--- src/rtl/enc8x3_seq.sv ---
// Sequential 8-to-3 priority encoder: captures a request word and hands out the
// index of each set bit, highest first, through a registered valid/ack handshake.
module enc8x3_seq (
    input  logic       clk,
    input  logic       rst_n,
    input  logic [7:0] D,
    input  logic       load,
    input  logic       ack,
    output logic [2:0] Y,
    output logic       valid,
    output logic       busy,
    output logic       done,
    output logic       none,
    output logic [7:0] pending,
    output logic [1:0] state_dbg
);

    localparam logic [1:0] IDLE    = 2'd0;
    localparam logic [1:0] SCAN    = 2'd1;
    localparam logic [1:0] PRESENT = 2'd2;

    logic [1:0] state;
    logic [2:0] hi_idx;
    logic [7:0] pending_after_ack;

    // Ascending walk: the last set bit seen is the highest one.
    always_comb begin
        hi_idx = 3'd0;
        for (int i = 0; i < 8; i++) begin
            if (pending[i]) hi_idx = i[2:0];
        end
    end

    assign pending_after_ack = pending & ~(8'h01 << Y);

    // Handshake: Y is presented with valid=1 and held unchanged until the edge
    // that samples ack=1 while valid=1; ack at any other time has no effect.
    always_ff @(posedge clk or negedge rst_n) begin
        if (!rst_n) begin
            state   <= IDLE;
            Y       <= 3'b000;
            valid   <= 1'b0;
            done    <= 1'b0;
            none    <= 1'b0;
            pending <= 8'h00;
        end else begin
            done <= 1'b0;
            none <= 1'b0;
            case (state)
                IDLE: begin
                    if (load) begin
                        if (D != 8'h00) begin
                            pending <= D;
                            state   <= SCAN;
                        end else begin
                            none <= 1'b1;
                        end
                    end
                end
                SCAN: begin
                    Y     <= hi_idx;
                    valid <= 1'b1;
                    state <= PRESENT;
                end
                PRESENT: begin
                    if (ack && valid) begin
                        pending <= pending_after_ack;
                        valid   <= 1'b0;
                        if (pending_after_ack != 8'h00) begin
                            state <= SCAN;
                        end else begin
                            state <= IDLE;
                            done  <= 1'b1;
                        end
                    end
                end
                default: state <= IDLE;
            endcase
        end
    end

    assign busy      = (state != IDLE);
    assign state_dbg = state;

endmodule
--- config.mk ---
export PLATFORM = ihp-sg13g2
export DESIGN_NAME = enc8x3_seq
export DESIGN_NICKNAME = d
export VERILOG_FILES = /design/src/rtl/enc8x3_seq.sv
export SDC_FILE = /design/constraint.sdc
export NUM_CORES = 1
export LEC_CHECK = 0
export BUFFER_PORTS_ARGS = -buffer_cell sg13g2_buf_2
export CAP_MARGIN = 20
export CORE_AREA = 20 20 83 86
export DETAILED_ROUTE_END_ITERATION = 10
export DIE_AREA = 0 0 103 106
export PLACE_DENSITY = 0.68
export SLEW_MARGIN = 10
export SYNTH_ARGS = -nofsm -noshare
export SYNTH_HDL_FRONTEND = slang
export SYNTH_SLANG_ARGS = --single-unit
--- constraint.sdc ---
create_clock -name clk -period 1.75 [get_ports clk]
set_input_delay 0.35 -clock clk [delete_from_list [all_inputs] [get_ports clk]]
set_output_delay 0.35 -clock clk [all_outputs]
set_load 0.05 [all_outputs]
==> results of run 1 <==
## metal layers
metal / share of wire, % / track usage (%) / wire length [microns]
Metal3: 42 / 7.60 / 1550
Metal2: 57 / 13.9 / 2080
Metal5: 0 / 0 / 0
Metal4: 1.1 / 0 / 39
## synth_stat cells
| library cell | number |
|---|---|
| buf_2 | 1 |
| nor2b_2 | 1 |
| buf_8 | 2 |
| a21o_1 | 2 |
| nand2_1 | 12 |
| or2_1 | 2 |
| nand2b_1 | 3 |
| and2_1 | 2 |
| a21oi_1 | 10 |
| nand3_1 | 3 |
| buf_4 | 1 |
| and4_1 | 2 |
| o21ai_1 | 28 |
| nor3_1 | 1 |
| nor4_2 | 2 |
| nor2b_1 | 3 |
| dfrbpq_1 | 16 |
| nor2_1 | 6 |
| inv_1 | 15 |
| a22oi_1 | 2 |
## placed cells by master (no fill, tap or decap)
| master | netlist | routed |
|---|---|---|
| a21o_1 | 2 | 2 |
| a21oi_1 | 10 | 10 |
| a22oi_1 | 2 | 2 |
| and2_1 | 2 | 2 |
| and4_1 | 2 | 2 |
| buf_1 | 0 | 7 |
| buf_2 | 1 | 33 |
| dfrbpq_1 | 16 | 16 |
| inv_1 | 15 | 15 |
| nand2_1 | 12 | 12 |
| nand2b_1 | 3 | 3 |
| nand3_1 | 3 | 3 |
| nor2_1 | 6 | 6 |
| nor2b_1 | 3 | 3 |
| nor2b_2 | 1 | 1 |
| nor3_1 | 1 | 1 |
| nor4_2 | 2 | 2 |
| o21ai_1 | 28 | 28 |
| or2_1 | 2 | 2 |
## where the power goes
group | switching (mW) | internal [mW]
registers | 0.129 | 0.710
clock network | 0.0797 | 0.0564
logic | 0.587 | 0.265
## worst max-delay path, stage by stage, from the launching register on
cell	delay, ns
dfrbpq_1	0.27
buf_1	0.15
nand2b_1	0.10
a21oi_1	0.04
o21ai_1	0.22
buf_1	0.17
o21ai_1	0.09
o21ai_1	0.04
## cell families (layout without fill, tap and decap cells)
logic type	after synthesis	count (layout)	synth area share, %
AOI/OAI and AO/OA	42	42	23.4
DFF	16	16	46.9
and+or+nand+nor	37	37	20.5
buffers and inverters	19	55	9.12
## worst min-delay path by stage
stage | from | slack [ns] | to
global route | D[0] | 0.32 | pending[0]$_DFFE_PN0P_
detailed placement | valid$_DFFE_PN0P_ | 0.32 | valid$_DFFE_PN0P_
finish | valid$_DFFE_PN0P_ | 0.33 | valid$_DFFE_PN0P_
global placement | valid$_DFFE_PN0P_ | 0.31 | valid$_DFFE_PN0P_
floorplan | pending[0]$_DFFE_PN0P_ | 0.44 | pending[0]$_DFFE_PN0P_
CTS | valid$_DFFE_PN0P_ | 0.33 | valid$_DFFE_PN0P_
## per-stage QoR
step | hold slack [ns] | instances | area, sq um | total power, mW | utilization (%)
global route | 0.323 | 150 | 1950 | 1.95 | 51.7
floorplan | 0.439 | 114 | 1670 | 1.48 | -
detailed placement | 0.318 | 145 | 1910 | 1.70 | 50.5
global placement | 0.311 | 145 | 1910 | 1.69 | 50.5
CTS | 0.334 | 150 | 1950 | 1.84 | 51.7
finish | 0.332 | 150 | 1950 | 1.83 | 51.7
## layout make-up
type	count	share of cell area, %
multi-input cells	79	37.7
inverters	15	4.19
clock buffers	5	2.33
flip-flops and latches	16	40.2
repair buffers	35	15.6
## sequential cells by signal (all words and copies together) (netlist names)
register and cells:
pending 8, state_dbg 2, Y 3, done 1, none 1, valid 1
==> results.yml, run 1 <==
synthesis:
  netlist_area_sq_um: 1670
  yosysTopAreaCellShare_pct: 46.9
  ys_ff_latch: 16
  synth_top_area_cell: "dfrbpq_1"
  synth_area_leaders: "dfrbpq_1 (47%), o21ai_1 (15%), a21oi_1 (5.4%)"
  postSynthAreaPerCell_sq_um: 14.7
  ys_types: 20
  postSynthCellCount: 114
  yosys_warnings: 1
  ys_seq_area_share_pct: 46.9
  syn_nets: 126
die:
  tap_cells: 0
  die_w_microns: 103
  core_area_sq_um: 3770
  die_y_microns: 106
  row_count: 16
  boundaryPins: 29
  initial_utilization_pct: 44.3
  die_area_sq_um: 10900
cells_and_area:
  seq_area_sq_um: 784
  fillers: 227
  drive_above_1_share_pct: 24.0
  multi_input_area_sq_um: 735
  nets: 164
  diodes: 0
  syn2layout_area_growth_pct: 16.7
global_routing:
  grt-ovfl-total: 0
  antenna_found_initial: 0
  grt_pass1_wl_microns: 5910
  grtUsageTotal_pct: 5.14
  grt_pass1_vias: 912
  grt_max_degree: 9
route:
  routedWlPerCell_microns: 24.5
  drtAntennaViolNets: 0
  vias: 892
  drt_iter0_markers: 98
  first_pass_iters: 4
  route.detailed.drc: 0
  totalWireLength_microns: 3670
  routed_via_density: 5.95
place:
  post-place-ws_ns: 0.415
  gp_congestion: 0.507
  port_buffers: 28
  dp.final_hpwl_microns: 2970
timing:
  hold_violations: 0
  fin_ws_ns: 0.551
  maxSlewHeadroom_pct: 91.1
  fin_tns_setup_ns: 0
  final.min_clock_period_ns: 1.20
  worst_pin_slew_ns: 0.224
  rsz0062_at_grt: "false"
  post-route-period-util_pct: 68.5
  setup_viol: 0
  clock_skew_ns: 0.00697
  drv_fanout: 0
  slew_violations: 0
  fmax_mhz: 834
worst_setup_path:
  worstPathMaxFanout: 8
  r2r-end: "pending[1]$_DFFE_PN0P_"
  crit_start: "state_dbg[1]$_DFFE_PN0P_"
  crit_end: "pending[1]$_DFFE_PN0P_"
  crit_required_ns: 1.81
  ff2ff_path_depth: 7
  r2r_slack_ns: 0.55
  reg2reg_from: "state_dbg[1]$_DFFE_PN0P_"
  criticalPathCategory: "reg -> reg"
  start_kind: "flip-flop"
  end_kind: "flip-flop"
  cp.arrival_ns: 1.26
pwr:
  powerDensity_nw_per_um2: 937
  p_leak_nw: 121
  ir_drop_mv: 6.85
clocking:
  cts_resized: 0
  cts.htree.levels: 2
  clk_latency_ns: 0.19
  cts-hold-fix-buffers: 0
  cts_made_buffers: 5
  post-cts-setup-buffers: 0
  root_buffer: "buf_2"
  cts_buffer_depth: 2
  cts_tree: "done"
  cts_num_sinks: 16
  path_clk_slew_ns: 0.05
min_path:
  hold_depth: 2
  hp-class: "reg -> reg"
status:
  status: "completed"
job:
  maxCapViolations: 0
Power figures use the tool's default switching activity.
==> run 2: changes to the inputs <==
- ABC_AREA: default -> 1
- PLACE_DENSITY: 0.68 -> 0.7
- clock period: 1.75 -> 1.1 ns (I/O delays scaled with it)
==> run 2 against run 1 <==
Compared with the run above:
- setup slack worse by 0.44 ns
- power is 48% higher
- critical path depth is 1 lower
- flip-flop and latch count stayed put
- register-to-register slack worse by 0.44 ns
- sequential power is 48% higher
- clock power is 85% higher
- combinational power is 42% higher
==> results.yml, run 2 <==
status:
  status: "completed"
route:
  vias: 854
  dr_wl_metal3_microns: 1560
  first_pass_iters: 4
  wl_metal2_microns: 1800
  routed_via_density: 5.34
  totalWireLength_microns: 3450
  routedWlPerCell_microns: 21.5
  drtAntennaViolNets: 0
  route.detailed.drc: 0
  drt_iter0_markers: 41
  routed-wl-metal4_microns: 88
  top_layer: "Metal4"
synthesis:
  ys_top_cells_by_count: "nor2_1 (26), nand2_1 (21), dfrbpq_1 (16)"
  syn_nets: 129
  synth_most_common_cell: "nor2_1"
  yosys_warnings: 1
  ys_types: 20
  yosysTopAreaCellShare_pct: 47.5
  postSynthAreaPerCell_sq_um: 14.1
  postSynthCellCount: 117
  synth_top_area_cell: "dfrbpq_1"
  ys_seq_area_share_pct: 47.5
  ys_ff_latch: 16
  synth_area_leaders: "dfrbpq_1 (47%), nor2_1 (11%), nand2_1 (9.2%)"
  netlist_area_sq_um: 1650
  synth_ff_type: "dfrbpq_1"
clocking:
  cts_tree: "done"
  cts_num_sinks: 16
  cts_made_buffers: 5
  cts_resized: 0
  cts_buffer_depth: 2
  clk_latency_ns: 0.19
  path_clk_slew_ns: 0.05
  root_buffer: "buf_2"
  cts.htree.levels: 2
timing:
  rsz0062_at_grt: "false"
  slew_violations: 0
  final.min_clock_period_ns: 0.993
  setup_viol: 0
  post-route-period-util_pct: 90.3
  fin_ws_ns: 0.107
  drv_fanout: 0
  hold_violations: 0
  fin_tns_setup_ns: 0
  maxSlewHeadroom_pct: 91.4
  worst_pin_slew_ns: 0.215
  fmax_mhz: 1010
  clock_skew_ns: 0.00708
global_routing:
  grtUsageTotal_pct: 4.81
  grt_pass1_vias: 861
  grt_max_degree: 9
  antenna_found_initial: 0
  grt-ovfl-total: 0
  grt_pass1_wl_microns: 5450
worst_setup_path:
  start_kind: "flip-flop"
  criticalPathCategory: "reg -> reg"
  crit_required_ns: 1.17
  end_kind: "flip-flop"
  cp.arrival_ns: 1.07
  worstPathMaxFanout: 8
  r2r_slack_ns: 0.11
die:
  die_area_sq_um: 10900
  tap_cells: 0
  boundaryPins: 29
  die_y_microns: 106
  row_count: 16
  initial_utilization_pct: 43.8
  die_w_microns: 103
  core_area_sq_um: 3770
cells_and_area:
  syn2layout_area_growth_pct: 20.8
  seq_area_sq_um: 786
  final_common_cell: "buf_2"
  largest-register: "pending"
  post-route-util_pct: 52.8
  diodes: 0
  layout_common_cells: "buf_2 (34), nor2_1 (26), nand2_1 (21)"
  multi_input_area_sq_um: 751
  largest_register_ffs: 8
  drive_above_1_share_pct: 25.0
  fillers: 239
  nets: 171
place:
  post-place-ws_ns: 0.0439
  gp_congestion: 0.532
  port_buffers: 28
  dp.final_hpwl_microns: 2810
min_path:
  hp-class: "in -> async"
pwr:
  powerDensity_nw_per_um2: 1350
  ir_drop_mv: 5.50
  p_leak_nw: 115
job:
  maxCapViolations: 0
==> run 2: power by group <==
part	switching (mW)	internal [mW]
Combinational	0.816	0.393
Clock	0.131	0.120
Sequential	0.163	1.08
Total	1.11	1.59
==> run 2: path summary, 6_finish.rpt <==
| path | start | to | cells past startpoint |
|---|---|---|---|
| max | state_dbg[0]$_DFFE_PN0P_ | pending[4]$_DFFE_PN0P_ | 6 |
| min | rst_n | none$_DFF_PN0_ | 1 |
| min in group clk | load | none$_DFF_PN0_ | 3 |
| min reg2reg | valid$_DFFE_PN0P_ | valid$_DFFE_PN0P_ | 2 |
| max in group asynchronous | rst_n | pending[6]$_DFFE_PN0P_ | 2 |
| max reg2reg | state_dbg[0]$_DFFE_PN0P_ | pending[4]$_DFFE_PN0P_ | 6 |
==> run 2: logic make-up (layout without fill, tap and decap cells) <==
kind of cell	Yosys count	in the layout	synth area share, %
AOI/OAI and AO/OA	24	24	14.9
buffers and inverters	13	56	7.03
DFF	16	16	47.5
and+or+nand+nor	64	64	30.6
==> run 2: layout make-up <==
cell class / instances / area share, %
Clock buffer: 8 / 3.37
Multi-Input combinational cell: 88 / 37.7
Inverter: 10 / 3.09
Timing Repair Buffer: 38 / 16.5
Sequential cell: 16 / 39.4
==> run 2: what timing repair did <==
action | CTS | global route
hold buffers | 0 | 0
endpoints found under the setup margin | 0 | 5
setup buffers | 0 | 3
==> run 2: per-stage QoR <==
step	hold WS [ns]	instances	power [mW]	cell area, sq um
floorplan	0.317	117	2.14	1650
global placement	0.288	149	2.43	1910
detailed placement	0.295	149	2.46	1910
CTS	0.195	157	2.71	1970
global route	0.171	160	2.88	1990
finish	0.195	160	2.70	1990
==> run 2: routing by layer <==
metal	vias to the layer above	track usage, %
Metal1	476	-
Metal3	14	7.34
Metal5	-	0
Metal4	0	0
Metal2	364	12.7
==> run 2: critical path, cell delays in order, from the launching register on <==
cell and delay, ns:
dfrbpq_1 0.21, inv_1 0.05, nand3_1 0.10, o21ai_1 0.20, buf_2 0.17, buf_1 0.08, a21oi_1 0.06
==> run 3: changes to the inputs <==
==> constraint.sdc (replaced) <==
create_clock -name clk -period 1.1 [get_ports clk]
set_input_delay 0.165 -clock clk [delete_from_list [all_inputs] [get_ports clk]]
set_output_delay 0.165 -clock clk [all_outputs]
set_load 0.05 [all_outputs]
==> run 3 against run 2 <==
Compared with the run above:
- power decreased by 0.50%
- clock skew fell by 0.0020 ns
- hold slack worse by 0.026 ns
- wire length shrank 0.29%
- first-iteration DRC count rose by 9.8%
- flip-flop and latch count unchanged
- die area stayed put
- count of clock-buffer cells in the layout did not move
- critical path type unchanged
- largest power group unchanged
==> results.yml, run 3 (same netlist as run 2, synthesis figures left out) <==
status:
  status: "completed"
cells_and_area:
  post-route-util_pct: 52.3
  largest-register: "pending"
  nets: 168
  diodes: 0
  syn2layout_area_growth_pct: 19.5
  drive_above_1_share_pct: 25.5
  stdcell_count: 157
  layout_common_cells: "buf_2 (34), nor2_1 (26), nand2_1 (21)"
  final_common_cell: "buf_2"
  largest_register_ffs: 8
  final_area_sq_um: 1970
pwr:
  powerDensity_nw_per_um2: 1360
  p_leak_nw: 117
  ir_drop_mv: 6.43
timing:
  fin_tns_setup_ns: 0
  slew_violations: 0
  worst_pin_slew_ns: 0.212
  post-route-period-util_pct: 91.7
  final.min_clock_period_ns: 1.01
  setup_viol: 0
  fin_ws_ns: 0.0910
  rsz0062_at_grt: "false"
  clock_skew_ns: 0.00503
  drv_fanout: 0
  maxSlewHeadroom_pct: 91.5
  fmax_mhz: 991
  hold_violations: 0
place:
  dp.final_hpwl_microns: 2860
  placed_area_sq_um: 1900
  gp_congestion: 0.542
  port_buffers: 28
  place_inst: 149
  post-place-ws_ns: 0.103
clocking:
  clk_latency_ns: 0.19
  cts_made_buffers: 5
  root_buffer: "buf_2"
  cts.htree.levels: 2
  cts_tree: "done"
  path_clk_slew_ns: 0.05
  cts_num_sinks: 16
  cts_buffer_depth: 2
worst_setup_path:
  max_stage_delay_ns: 0.21
  critical_path.top_delay_family: "compound AO/OA/AOI/OAI gates"
  start_kind: "flip-flop"
  worstPathMaxFanout: 8
  r2r_slack_ns: 0.09
  ff2ff_path_depth: 6
  path_cells: "inv_1 > nand3_1 > o21ai_1 > buf_1 > nor2_1 > a21oi_1"
  cp_num_buf_inv: 2
  crit_required_ns: 1.16
  crit_path_top_delay_cell: "dfrbpq_1"
  end_kind: "flip-flop"
  criticalPathCategory: "reg -> reg"
  crit_cells: 6
  cp.arrival_ns: 1.06
min_path:
  hold_depth: 3
  hp-class: "in -> reg"
global_routing:
  antenna_found_initial: 0
  grt-ovfl-total: 0
  grt_pass1_wl_microns: 5490
  grt_pass1_vias: 908
  grtUsageTotal_pct: 4.79
  grt_max_degree: 9
die:
  die_w_microns: 103
  initial_utilization_pct: 43.8
  tap_cells: 0
  boundaryPins: 29
  die_y_microns: 106
  row_count: 16
  die_area_sq_um: 10900
  core_area_sq_um: 3770
route:
  vias: 872
  wl_metal2_microns: 1770
  dr_wl_metal3_microns: 1610
  totalWireLength_microns: 3440
  first_pass_iters: 4
  drtAntennaViolNets: 0
  drt_iter0_markers: 45
  route.detailed.drc: 0
  routed_via_density: 5.55
  routedWlPerCell_microns: 21.9
  routed-wl-metal4_microns: 49
job:
  maxCapViolations: 0
## run 3: changes by cell type in the layout (fill, tap and decap cells not counted)
| cell | previous run | this run |
|---|---|---|
| buf_1 | 12 | 9 |
## run 3: final timing paths
path                                                from                       end
min in group asynchronous                          rst_n  state_dbg[0]$_DFFE_PN0P_
max in group asynchronous                          rst_n          Y[0]$_DFFE_PN0P_
worst max register to register  state_dbg[0]$_DFFE_PN0P_    pending[7]$_DFFE_PN0P_
worst min-delay path                                load            none$_DFF_PN0_
worst max-delay path            state_dbg[0]$_DFFE_PN0P_    pending[7]$_DFFE_PN0P_
worst min register to register         valid$_DFFE_PN0P_         valid$_DFFE_PN0P_
## run 3: area by class of cell
type / count / area [sq um]
timing repair buffer: 35 / 307
sequential: 16 / 786
clock buffer: 8 / 67.1
inverter: 10 / 61.7
fill: 239 / 1800
multi-input combinational: 88 / 751
## run 3: tightest hold or removal path: stages
cell	delay, ns
buf_2	0.06
nand3_1	0.06
nor3_1	0.04
## run 3: timing repair
| action | CTS | global route |
|---|---|---|
| hold buffers | 0 | 0 |
| resized for setup | 0 | 1 |
| endpoints found under the setup margin | 0 | 1 |
| setup buffers | 0 | 0 |
## run 3: power breakdown
| part | total [mW] | switching [mW] | internal (mW) |
|---|---|---|---|
| clock network | 0.246 | 0.126 | 0.120 |
| registers | 1.24 | 0.167 | 1.08 |
| logic | 1.20 | 0.817 | 0.380 |
| total | 2.69 | 1.11 | 1.58 |
## run 3: metal layers
layer	GRT usage (%)	vias up	share of wire [%]
Metal1	-	469	-
Metal2	12.2	390	52
Metal3	7.64	13	47
Metal4	0	0	1.4
Metal5	0	-	0
## run 3: per-stage QoR
stage	power, mW	hold WS (ns)
floorplan	2.14	0.262
global placement	2.44	0.293
detailed placement	2.46	0.305
CTS	2.70	0.165
global route	2.86	0.153
finish	2.69	0.169
